### config.mk
export PLATFORM = asap7
export DESIGN_NAME = shapool_master
export DESIGN_NICKNAME = d
export VERILOG_FILES = /design/src/rtl/shapool_pkg.sv /design/src/rtl/shapool_sclk_gen.sv /design/src/rtl/shapool_master.sv
export SDC_FILE = /design/constraint.sdc
export NUM_CORES = 1
export LEC_CHECK = 0
export BUFFER_PORTS_ARGS = -buffer_cell BUFx2_ASAP7_75t_R
export CAP_MARGIN = 20
export CORE_ASPECT_RATIO = 0.75
export CORE_MARGIN = 1.2
export CORE_UTILIZATION = 55
export CORNER = TC
export CTS_CLUSTER_SIZE = 40
export DETAILED_ROUTE_END_ITERATION = 16
export PLACE_DENSITY = 0.83
export RECOVER_POWER = 100
export REMOVE_ABC_BUFFERS = 1
export SLEW_MARGIN = 20
export SYNTH_ARGS = -nofsm -noshare
export SYNTH_HDL_FRONTEND = slang
export SYNTH_SLANG_ARGS = --single-unit
### constraint.sdc
# times in ps, capacitances in fF
create_clock -name hwclk -period 580 [get_ports hwclk]
set_clock_uncertainty 10 [all_clocks]
set_input_delay 29 -clock hwclk [delete_from_list [all_inputs] [get_ports hwclk]]
set_output_delay 29 -clock hwclk [all_outputs]
set_load 10 [all_outputs]
### src/rtl/shapool_pkg.sv
// Shared definitions for the SHA pool master: FSM encoding, default sizes and
// a small sizing helper for the bit counter.
package shapool_pkg;

  localparam int unsigned JOB_BITS_DEF    = 352;
  localparam int unsigned DAISY_BITS_DEF  = 8;
  localparam int unsigned N_DEV_DEF       = 2;
  localparam int unsigned RESULT_BITS_DEF = 40;
  localparam int unsigned CLK_HALF_DEF    = 4;

  typedef enum logic [2:0] {
    ST_IDLE,
    ST_LOAD_JOB,
    ST_LOAD_DAISY,
    ST_RUN,
    ST_READ,
    ST_FINISH
  } state_t;

  function automatic int unsigned max3(input int unsigned a,
                                       input int unsigned b,
                                       input int unsigned c);
    int unsigned m;
    m = (a > b) ? a : b;
    return (m > c) ? m : c;
  endfunction

endpackage

### src/rtl/shapool_sclk_gen.sv
// Serial bit timer: each bit is CLK_HALF cycles of data_clk low, then
// CLK_HALF cycles high. Idles low with the phase cleared while run is low.
module shapool_sclk_gen #(
  parameter int unsigned CLK_HALF = 4
) (
  input  logic clk,
  input  logic reset,
  input  logic run,
  output logic data_clk,
  output logic fall_strobe,
  output logic sample_strobe
);

  localparam int unsigned PW = $clog2(2 * CLK_HALF);
  localparam logic [PW-1:0] LAST = PW'(2 * CLK_HALF - 1);
  localparam logic [PW-1:0] HALF = PW'(CLK_HALF);

  logic [PW-1:0] phase;
  logic [PW-1:0] phase_nxt;

  always_comb begin
    phase_nxt = (phase == LAST) ? '0 : phase + PW'(1);
  end

  always_ff @(posedge clk) begin
    if (reset || !run) begin
      phase    <= '0;
      data_clk <= 1'b0;
    end else begin
      phase    <= phase_nxt;
      data_clk <= (phase_nxt >= HALF);
    end
  end

  // Both strobes mark the last high cycle of a bit: the edge closing it is
  // where the receiver samples and where the transmitter presents the next bit.
  assign fall_strobe   = run && (phase == LAST);
  assign sample_strobe = run && data_clk && (phase == LAST);

endmodule

### src/rtl/shapool_master.sv
// Master for a daisy-chained SHA pool: loads the job and the per-device
// daisy configuration serially, waits for done, then reads back the result.
module shapool_master
  import shapool_pkg::*;
#(
  parameter int unsigned JOB_BITS    = JOB_BITS_DEF,
  parameter int unsigned DAISY_BITS  = DAISY_BITS_DEF,
  parameter int unsigned N_DEV       = N_DEV_DEF,
  parameter int unsigned RESULT_BITS = RESULT_BITS_DEF,
  parameter int unsigned CLK_HALF    = CLK_HALF_DEF
) (
  input  logic                        hwclk,
  input  logic                        reset,
  input  logic                        start,
  input  logic                        abort,
  input  logic [JOB_BITS-1:0]         job,
  input  logic [N_DEV*DAISY_BITS-1:0] daisy_cfg,
  output logic                        busy,
  output logic                        pool_reset,
  output logic                        data_clk,
  output logic                        data_out,
  input  logic                        data_in,
  output logic                        daisy_sel,
  output logic                        daisy_out,
  input  logic                        done_in,
  input  logic                        success_in,
  output logic [RESULT_BITS-1:0]      result,
  output logic                        result_valid,
  output logic                        result_success
);

  localparam int unsigned CFG_BITS = N_DEV * DAISY_BITS;
  localparam int unsigned CNT_W    = $clog2(max3(JOB_BITS, CFG_BITS, RESULT_BITS) + 1);
  localparam logic [CNT_W-1:0] JOB_LAST = CNT_W'(JOB_BITS - 1);
  localparam logic [CNT_W-1:0] CFG_LAST = CNT_W'(CFG_BITS - 1);
  localparam logic [CNT_W-1:0] RES_LAST = CNT_W'(RESULT_BITS - 1);

  state_t                 state;
  logic [JOB_BITS-1:0]    job_sr;
  logic [CFG_BITS-1:0]    cfg_sr;
  logic [RESULT_BITS-1:0] res_sr;
  logic [CNT_W-1:0]       bit_cnt;
  logic                   succ_hold;
  logic [1:0]             data_sync, done_sync, succ_sync;
  logic                   data_s, done_s, succ_s;
  logic                   gen_run, fall_strobe, sample_strobe;

  always_ff @(posedge hwclk) begin
    if (reset) begin
      data_sync <= '0;
      done_sync <= '0;
      succ_sync <= '0;
    end else begin
      data_sync <= {data_sync[0], data_in};
      done_sync <= {done_sync[0], done_in};
      succ_sync <= {succ_sync[0], success_in};
    end
  end

  assign data_s = data_sync[1];
  assign done_s = done_sync[1];
  assign succ_s = succ_sync[1];

  // Abort gates the bit timer directly so data_clk is low on the cycle after abort.
  assign gen_run = !abort && (state inside {ST_LOAD_JOB, ST_LOAD_DAISY, ST_READ});
  assign busy    = (state != ST_IDLE);

  shapool_sclk_gen #(
    .CLK_HALF(CLK_HALF)
  ) u_sclk_gen (
    .clk          (hwclk),
    .reset        (reset),
    .run          (gen_run),
    .data_clk     (data_clk),
    .fall_strobe  (fall_strobe),
    .sample_strobe(sample_strobe)
  );

  // Handshake: start is accepted only in IDLE and only without abort; result_valid
  // is a one-cycle pulse with result/result_success stable from that cycle on.
  always_ff @(posedge hwclk) begin
    if (reset) begin
      state          <= ST_IDLE;
      pool_reset     <= 1'b1;
      data_out       <= 1'b0;
      daisy_sel      <= 1'b0;
      daisy_out      <= 1'b0;
      result         <= '0;
      result_valid   <= 1'b0;
      result_success <= 1'b0;
      succ_hold      <= 1'b0;
      job_sr         <= '0;
      cfg_sr         <= '0;
      res_sr         <= '0;
      bit_cnt        <= '0;
    end else begin
      result_valid <= 1'b0;
      if (abort && state != ST_IDLE) begin
        state      <= ST_IDLE;
        pool_reset <= 1'b1;
        data_out   <= 1'b0;
        daisy_sel  <= 1'b0;
        daisy_out  <= 1'b0;
        bit_cnt    <= '0;
      end else begin
        case (state)
          ST_IDLE: begin
            if (start && !abort) begin
              job_sr     <= job << 1;
              cfg_sr     <= daisy_cfg;
              data_out   <= job[JOB_BITS-1];
              daisy_sel  <= 1'b0;
              daisy_out  <= 1'b0;
              pool_reset <= 1'b1;
              bit_cnt    <= '0;
              state      <= ST_LOAD_JOB;
            end
          end
          ST_LOAD_JOB: begin
            if (fall_strobe) begin
              if (bit_cnt == JOB_LAST) begin
                bit_cnt   <= '0;
                data_out  <= 1'b0;
                daisy_sel <= 1'b1;
                daisy_out <= cfg_sr[CFG_BITS-1];
                cfg_sr    <= cfg_sr << 1;
                state     <= ST_LOAD_DAISY;
              end else begin
                bit_cnt  <= bit_cnt + CNT_W'(1);
                data_out <= job_sr[JOB_BITS-1];
                job_sr   <= job_sr << 1;
              end
            end
          end
          ST_LOAD_DAISY: begin
            if (fall_strobe) begin
              if (bit_cnt == CFG_LAST) begin
                bit_cnt    <= '0;
                pool_reset <= 1'b0;
                daisy_sel  <= 1'b0;
                daisy_out  <= 1'b0;
                state      <= ST_RUN;
              end else begin
                bit_cnt   <= bit_cnt + CNT_W'(1);
                daisy_out <= cfg_sr[CFG_BITS-1];
                cfg_sr    <= cfg_sr << 1;
              end
            end
          end
          ST_RUN: begin
            if (done_s) begin
              succ_hold <= succ_s;
              res_sr    <= '0;
              bit_cnt   <= '0;
              state     <= ST_READ;
            end
          end
          ST_READ: begin
            if (sample_strobe) begin
              res_sr <= (res_sr << 1) | RESULT_BITS'(data_s);
              if (bit_cnt == RES_LAST) begin
                result         <= (res_sr << 1) | RESULT_BITS'(data_s);
                result_success <= succ_hold;
                result_valid   <= 1'b1;
                pool_reset     <= 1'b1;
                state          <= ST_FINISH;
              end else begin
                bit_cnt <= bit_cnt + CNT_W'(1);
              end
            end
          end
          ST_FINISH: state <= ST_IDLE;
          default:   state <= ST_IDLE;
        endcase
      end
    end
  end

endmodule

After elaboration in Yosys (flattened, before gate mapping):

Cells that the tools add are included.

* add/subtract/negate cells: 2
* order comparisons: 1
* equality and inequality tests: 19
* muxes and demuxes: 52
* bitwise logic cells: 4
* reduce and logical (&&, ||, !) cells: 30

Operator list (number)
* 352-bit two-way mux: 3
* 352-bit one-hot mux with 2 select lines: 1
* 16-bit two-way mux: 5
* 39-bit two-way mux: 2
* 39-bit one-hot mux with 2 select lines: 1
* 9-bit two-way mux: 8
* 16-bit one-hot mux with 3 select lines: 1
* 9-bit one-hot mux with 5 select lines: 1
* 40-bit by 1-bit OR with 40-bit output: 1
* 3-bit two-way mux: 9
* 1-bit two-way mux: 16
* 2-bit inequality test (second input constant): 8
* 3-bit one-hot mux with 5 select lines: 1
* 7-bit AND reduction: 2
* 6-bit AND reduction: 2
* 3-bit nonzero test: 4
* 5-bit AND reduction: 2
* 9-bit by 1-bit adder with 9-bit output (second input constant): 1
* 9-bit by 4-bit == test with 1-bit output (second input constant): 1
* 9-bit by 6-bit == test with 1-bit output (second input constant): 1
* 9-bit == test (second input constant): 1
* 1-bit one-hot mux with 3 select lines: 3
* 4-bit AND reduction: 2
* 8-bit AND reduction: 1
* other kinds (17): 31

* bits in registers: 476
* input port bits: 375
* output and inout port bits: 48

Depth between registers and ports, before layout:

Gate-level depths: netlist (run 1).

* depth in word-level cells: 7
* gate-level depth with buffers: 10

Cells and area by module:

A second synthesis (run 1) with hierarchy kept.

* cell total of the unflattened synthesis: 2221
* area total of the unflattened synthesis: 333.415 um^2

Modules (own cells, without submodules)
* shapool_master: times used 1, cells each 2207, area an instance 331.505 um^2, seq. area each 137.344 um^2
* shapool_sclk_gen: times used 1, cells each 14, area an instance 1.910 um^2, seq. area each 0.875 um^2

Worst setup path before layout (run 1):

No wires, ideal clock.

* kind: flip-flop to flip-flop
* from: register state[2]
* to: register cfg_sr[6]
* library setup time: 20.6 ps
* data arrival time: 340.7 ps
* required time: 549.4 ps
* slack: 208.7 ps
* stages on the path, launching flop included: 9
* path through: DFFHQNx1 BUFx2 NAND3x1 AO21x1 OA21x2 AND3x1 NAND2x1 BUFx4f AOI211x1

RTL lines
* from (decl): line shapool_master.sv:38 `state_t state;`
* from (signal assigned): line shapool_master.sv:83 `state <= ST_IDLE;`
* from (signal assigned): line shapool_master.sv:99 `state <= ST_IDLE;`
* from (signal assigned): line shapool_master.sv:116 `state <= ST_LOAD_JOB;`
* 3-bit nonzero test
* named net busy: line shapool_master.sv:18 `output logic busy,`
* 1-bit logical AND: line shapool_master.sv:98 `if (abort && state != ST_IDLE) begin`
* 1-bit inverter (no line)
* 7-bit AND reduction (no line)
* to (signal assigned): line shapool_master.sv:110 `cfg_sr <= daisy_cfg;`
* to (signal assigned): line shapool_master.sv:126 `cfg_sr <= cfg_sr << 1;`
* to (signal assigned): line shapool_master.sv:146 `cfg_sr <= cfg_sr << 1;`
* to (decl): line shapool_master.sv:40 `logic [CFG_BITS-1:0] cfg_sr;`

The timed path passes the listed nets, and every way through them passes these cells.
A chain may end at the register's enable or synchronous reset.

Final worst setup path (run 1):

* from: register bit_cnt[0]
* to: register job_sr[137]

* cells in the longest elaborated chain, start to end: 3

Ends and longest elaborated chain
* from (decl): line shapool_master.sv:42 `logic [CNT_W-1:0] bit_cnt;`
* from (signal assigned): line shapool_master.sv:129 `bit_cnt <= bit_cnt + CNT_W'(1);`
* from (signal assigned): line shapool_master.sv:144 `bit_cnt <= bit_cnt + CNT_W'(1);`
* from (signal assigned): line shapool_master.sv:168 `bit_cnt <= bit_cnt + CNT_W'(1);`
* 9-bit == test: line shapool_master.sv:121 `if (bit_cnt == JOB_LAST) begin`
* 2-bit inequality test (no line)
* 5-bit AND reduction (no line)
* to (signal assigned): line shapool_master.sv:109 `job_sr <= job << 1;`
* to (signal assigned): line shapool_master.sv:131 `job_sr <= job_sr << 1;`
* to (decl): line shapool_master.sv:39 `logic [JOB_BITS-1:0] job_sr;`

No other way between the ends.

==> metrics.yaml, run 1 <==
status: "complete, but fails checks"
violations: "capacitance limit, slew limit"
m2Wirelength_um: 2920
dr_wl_m3_um: 4970
fmax_mhz: 1790
area_delta_synth_final_pct: 32.8
ys_types: 30
drive_gt1_share_pct: 58.0
num_rows: 78
post-place-cells: 2609
cts.htree.levels: 1
layout_commonest_cell: "BUFx2"
cp_slowest_stage_delay_ps: 78
slew_headroom_pct: -24.0
yosys_warnings: 1
cp-startpoint: "bit_cnt[0]$_SDFFE_PP0P_"
critPathMaxFanout: 86
cts_tree: "done"
hpwl_um: 4570
firstDrtPassIters: 4
min_period_ps: 559
vias: 28800
critPathCaptureType: "flip-flop"
via_per_inst: 7.80
start_util_pct: 55.7
grt_overflow_total: 0
worstReg2RegStart: "bit_cnt[0]$_SDFFE_PP0P_"
hold_start: "job[268]"
n_antenna_cell: 0
die_w_um: 30.8
path_class: "reg -> reg"
synth_area_leaders: "DFFHQNx1, AOI211x1, OA211x2"
grt_max_degree: 151
ys_seq_area_share_pct: 41.6
hold_path_class: "in -> reg"
fin_cells: 3698
power.density_nw_per_um2: 7070
grt_pass1_vias: 23900
path_cells: "OR5x1 > OR5x2 > INVx1 > AOI21x1 > BUFx6f > BUFx24 > OA211x2 > AOI211x1 > BUFx2"
hold_ws_ps: 1.04
cts_made_buffers: 25
peakVddDrop_mv: 3.07
cts.sinks: 474
critPathLaunchType: "flip-flop"
antenna_left: 0
synthCells: 2191
port_buffers: 422
cts_setup_buffers: 0
grt_first_pass_wirelength_um: 12000
gp_congestion: 0.558
route.detailed.drc: 0
mostFrequentLayoutCells: "BUFx2, DFFHQNx1, NAND2x1, OA211x2, AOI211x1"
crit_slowest_cell: "DFFHQNx1"
insertion_delay_ps: 100
synth_ff_type: "DFFHQNx1"
setup_viol: 0
clkSlewWorstSetupHoldPaths_ps: 19
finalWirelength_um: 9550
async_flop_share_pct: 0
syn_area_per_cell_sq_um: 0.152
period_share_pct: 96.4
die_y_um: 23.7
grt_use_total_pct: 12.2
coreArea_sq_um: 596
dieArea_sq_um: 729
drtIter0Drc: 1036
synth_top_area_cell: "DFFHQNx1"
leakage_nw: 368
syn_area_sq_um: 332
ios: 423
cts-root-buf: "BUFx8"
clk_path_buf_depth: 3
report.final.hold_viol_count: 0
grt_setup_unrepaired: "no"
ys_seq_elements: 474
wire_per_inst_um: 2.58
cap_violations: 1
cp_data_arrival_time_ps: 631
slew_violations: 136
wl_m4_um: 1120
worst_slew_pin_slew_ps: 397
nets: 3862
worst_ep_required_time_ps: 652
synth_top_area_share_pct: 41.6
-- flip-flops by register name, summed over array words and instances (netlist names), 2 cells and up --
register / flops
data_sync: 2
u_sclk_gen.phase: 3
job_sr: 351
state: 3
cfg_sr: 16
result: 40
done_sync: 2
bit_cnt: 9
res_sr: 39
succ_sync: 2
-- power breakdown --
group | switching, W | internal [W] | leakage [nW]
Clock | 0.000353 | 0.000344 | 15.5
Sequential | 0.0000978 | 0.00119 | 106
Combinational | 0.000614 | 0.000515 | 247
-- final cells by class --
type | instances | area (sq um)
clock buffers | 32 | 9.16
clock inverters | 10 | 0.933
flip-flops and latches | 474 | 138
well taps | 196 | 5.72
inverters | 60 | 2.62
multi-input cells | 1419 | 171
repair buffers | 1507 | 113
fillers | 2032 | 155
-- stage by stage --
stage	instance area (sq um)	setup slack (ps)	util [%]	setup TNS [ps]	total power, W
floorplan	312	-2114	-	-745953	0.00213
global placement	353	120	59.3	0	0.00215
detailed placement	354	111	59.4	0	0.00216
CTS	403	101	67.6	0	0.00295
global route	441	29.9	74.0	0	0.00317
finish	441	20.9	74.0	0	0.00312
-- final timing paths --
path	depth (start not counted)	to	slack [ps]
setup / recovery	9	job_sr[137]$_SDFFE_PP0P_	21
hold / removal	6	job_sr[269]$_SDFFE_PP0P_	1
setup reg to reg	9	job_sr[137]$_SDFFE_PP0P_	21
hold reg to reg	1	done_sync[1]$_SDFF_PP0_	36
-- synth_stat cells, types with 2 or more instances --
| master | count |
|---|---|
| OR5x1 | 3 |
| AOI211x1 | 367 |
| AOI21x1 | 43 |
| AND4x1 | 11 |
| INVx1 | 59 |
| AOI22x1 | 2 |
| OAI21x1 | 5 |
| OR4x1 | 5 |
| DFFHQNx1 | 474 |
| OR2x2 | 42 |
| BUFx3 | 33 |
| OA21x2 | 7 |
| AO21x1 | 11 |
| NOR3x1 | 2 |
| XOR2x2 | 5 |
| NOR2x1 | 12 |
| OR3x1 | 45 |
| AND2x2 | 12 |
| NAND2x1 | 419 |
| OA211x2 | 411 |
| BUFx2 | 172 |
| BUFx6f | 32 |
| AND3x1 | 12 |
-- repair_timing --
item,4_1_cts,5_1_grt
resized for setup,0,0
hold endpoints to repair,379,245
hold buffers,533,510
-- cell families after synthesis --
family | Yosys count | synth area share, %
DFF | 474 | 41.6
buffers and inverters | 298 | 6.89
AOI/OAI and AO/OA | 848 | 36.1
xor gates and xnor gates | 6 | 0.290
and+or+nand+nor | 565 | 15.1
-- worst max-delay path, delay by kind of cell, from the launching register on --
family	cells	cell delay, ps
flip-flops	1	78
AO/OA/AOI/OAI	3	128
buffers and inverters	4	137
AND/OR/NAND/NOR	2	124
-- routing by layer --
metal,vias up,share of wire [%],GRT usage [%]
M1,10600,-,-
M2,15300,31,27.1
M3,2514,52,25.0
M4,452,12,4.06
M5,4,5.7,3.61
M6,0,0,0
M7,-,0,0
No activity file was read; power rests on OpenSTA's default activity.
==> run 2, diff against run 1 <==
- clock period: 580 -> 600 ps (I/O delays scaled with it)
==> run 2 against run 1 <==
Against the previous run: the flow finishes with violations (slew limit); hold slack gained 2.0 ps; critical path depth fell by 2; combinational power down 4%; global-route usage is 0.20 points lower; first-iteration DRC count grew 11%; fmax increased by 2.7%; design area rose by 0.18%; largest power group unchanged.
==> metrics.yaml, run 2 (synthesis results as in run 1) <==
status: "complete, but fails checks"  # unchanged
violations: "slew limit"  # was capacitance limit, slew limit
switchingPower_w: 0.00104  # was 0.00107 W
min_period_ps: 545  # was 559 ps
fin_cells: 3719  # was 3,698
grt_use_total_pct: 12.0  # was 12.2%
antenna_left: 0  # unchanged
drive_gt1_share_pct: 58.2  # was 58.0%
finalWirelength_um: 9550  # about the same
slew_violations: 149  # was 136
grt_max_degree: 93  # was 151
wire_per_inst_um: 2.57  # was 2.58 um
cap_violations: 0  # was 1
reg2reg_slack_ps: 55  # was 21 ps
insertion_delay_ps: 98  # was 100 ps
crit_end: "job_sr[245]$_SDFFE_PP0P_"  # was job_sr[137]$_SDFFE_PP0P_
n_antenna_cell: 0  # unchanged
gp_congestion: 0.572  # was 0.558
cts.sinks: 474  # unchanged
seqPwrFrac_pct: 41.1  # was 41.4%
worst_ep_required_time_ps: 679  # was 652 ps
power.density_nw_per_um2: 6870  # was 7070 nW/um^2
worstReg2RegStart: "bit_cnt[2]$_SDFFE_PP0P_"  # was bit_cnt[0]$_SDFFE_PP0P_
coreArea_sq_um: 596  # unchanged
cts_made_buffers: 25  # unchanged
p_int_w: 0.00200  # was 0.00205 W
place_ws_ps: 157  # was 111 ps
leakage_nw: 366  # was 368 nW
slew_headroom_pct: -37.3  # was -24.0%
ios: 423  # unchanged
critPathLaunchType: "flip-flop"  # unchanged
cp-startpoint: "bit_cnt[2]$_SDFFE_PP0P_"  # was bit_cnt[0]$_SDFFE_PP0P_
cts-root-buf: "BUFx8"  # unchanged
die_y_um: 23.7  # unchanged
firstDrtPassIters: 6  # was 4
report.final.hold_viol_count: 0  # unchanged
combPwrFrac_pct: 35.9  # was 36.2%
cts.repair.resized: 0  # unchanged
place_area_sq_um: 354  # about the same
clkSlewWorstSetupHoldPaths_ps: 21  # was 19 ps
setup_slack_ps: 55.5  # was 20.9 ps
drtIter0Drc: 1147  # was 1,036
hold_buffers: 533  # unchanged
num_rows: 78  # unchanged
clk_path_buf_depth: 3  # unchanged
top_regs: "job_sr (351), result (40), res_sr (39)"  # unchanged
swShare_pct: 34.2  # about the same
hpwl_um: 4600  # was 4570 um
mostFrequentLayoutCells: "BUFx2, DFFHQNx1, NAND2x1, OA211x2, AOI211x1"  # unchanged
cts_tree: "done"  # unchanged
vias: 28600  # was 28,800
grt_first_pass_wirelength_um: 11800  # was 12,000 um
worst_slew_pin_slew_ps: 439  # was 397 ps
fmax_mhz: 1840  # was 1790 MHz
via_per_inst: 7.68  # was 7.80
area_delta_synth_final_pct: 33.0  # was 32.8%
dieArea_sq_um: 729  # unchanged
die_w_um: 30.8  # unchanged
final_cell_area_sq_um: 442  # was 441 sq um
period_share_pct: 90.8  # was 96.4%
grt_setup_unrepaired: "no"  # unchanged
cp_data_arrival_time_ps: 623  # was 631 ps
layout_commonest_cell: "BUFx2"  # unchanged
cts_setup_buffers: 0  # unchanged
setup_viol: 0  # unchanged
route.detailed.drc: 0  # unchanged
timing.rr.end: "job_sr[245]$_SDFFE_PP0P_"  # was job_sr[137]$_SDFFE_PP0P_
peakVddDrop_mv: 3.00  # was 3.07 mV
critPathCaptureType: "flip-flop"  # unchanged
total_power_w: 0.00303  # was 0.00312 W
nets: 3880  # was 3,862
r2r_cells: 7  # was 9
cts.htree.levels: 1  # unchanged
largest_register_ffs: 351  # unchanged
hold_path_class: "in -> reg"  # unchanged
largest-register: "job_sr"  # unchanged
post-place-cells: 2615  # was 2,609
start_util_pct: 55.7  # unchanged
grt_overflow_total: 0  # unchanged
grt_pass1_vias: 23700  # was 23,900
power_frac_clock_pct: 23.1  # was 22.4%
port_buffers: 422  # unchanged
path_class: "reg -> reg"  # unchanged
fin_tns_setup_ps: 0  # unchanged
critPathMaxFanout: 66  # was 86
-- run 2: cell count changes in the layout (fill, tap and decap cells not counted), sizes merged --
| cell | delta |
|---|---|
| CKINVDC | +2 |
| BUF | +20 |
| INV | -1 |
-- run 2: worst min path at each step --
stage | startpoint | endpoint | slack (ps) | cells after the start
6_report | job[348] | job_sr[349]$_SDFFE_PP0P_ | 3 | 6
5_1_grt | job[278] | job_sr[279]$_SDFFE_PP0P_ | -3 | 6
4_1_cts | job[187] | job_sr[188]$_SDFFE_PP0P_ | -35 | 4
3_5_place_dp | succ_sync[0]$_SDFF_PP0_ | succ_sync[1]$_SDFF_PP0_ | 40 | 1
3_3_place_gp | done_sync[0]$_SDFF_PP0_ | done_sync[1]$_SDFF_PP0_ | 40 | 1
2_1_floorplan | reset | res_sr[0]$_SDFFE_PP0P_ | 15 | 1
-- run 2: area by class of cell --
class                           instances  area [sq um]
Fill cell                            2088           154
Inverter                               60          2.62
Clock buffer                           34          9.68
Multi-Input combinational cell       1419           171
Timing Repair Buffer                 1525           113
Clock inverter                         11          1.49
Tap cell                              196          5.72
Sequential cell                       474           138
-- run 2: per-layer routing --
layer	part of all wire [%]	global-route usage [%]	wire length, um	up-vias
M7	0	0	0	-
M6	0	0	0	2
M5	5.6	3.29	538	4
M4	11	3.55	1080	454
M3	53	24.7	5040	2329
M2	30	27.2	2890	15100
M1	-	-	-	10700
-- run 2: worst max-delay path: stages (launching register included) --
cell	delay, ps
DFFHQNx1	75
OR5x1	59
OR5x2	68
INVx1	20
AO21x2	72
BUFx3	122
AOI211x1	57
BUFx2	35
-- run 2: through the flow --
stage | util [%] | hold WS [ps]
floorplan | - | 14.7
global placement | 59.4 | 40.0
detailed placement | 59.4 | 39.8
CTS | 67.8 | -35.0
global route | 74.1 | -3.11
finish | 74.1 | 3.04
-- run 2: power by group through the flow --
stage	clock network [W]	registers, W	logic, W
2_1_floorplan	0	0.00125	0.000824
3_3_place_gp	0	0.00127	0.000801
3_5_place_dp	0	0.00127	0.000812
4_1_cts	0.000693	0.00124	0.000937
5_1_grt	0.000723	0.00125	0.00113
6_report	0.000699	0.00125	0.00109
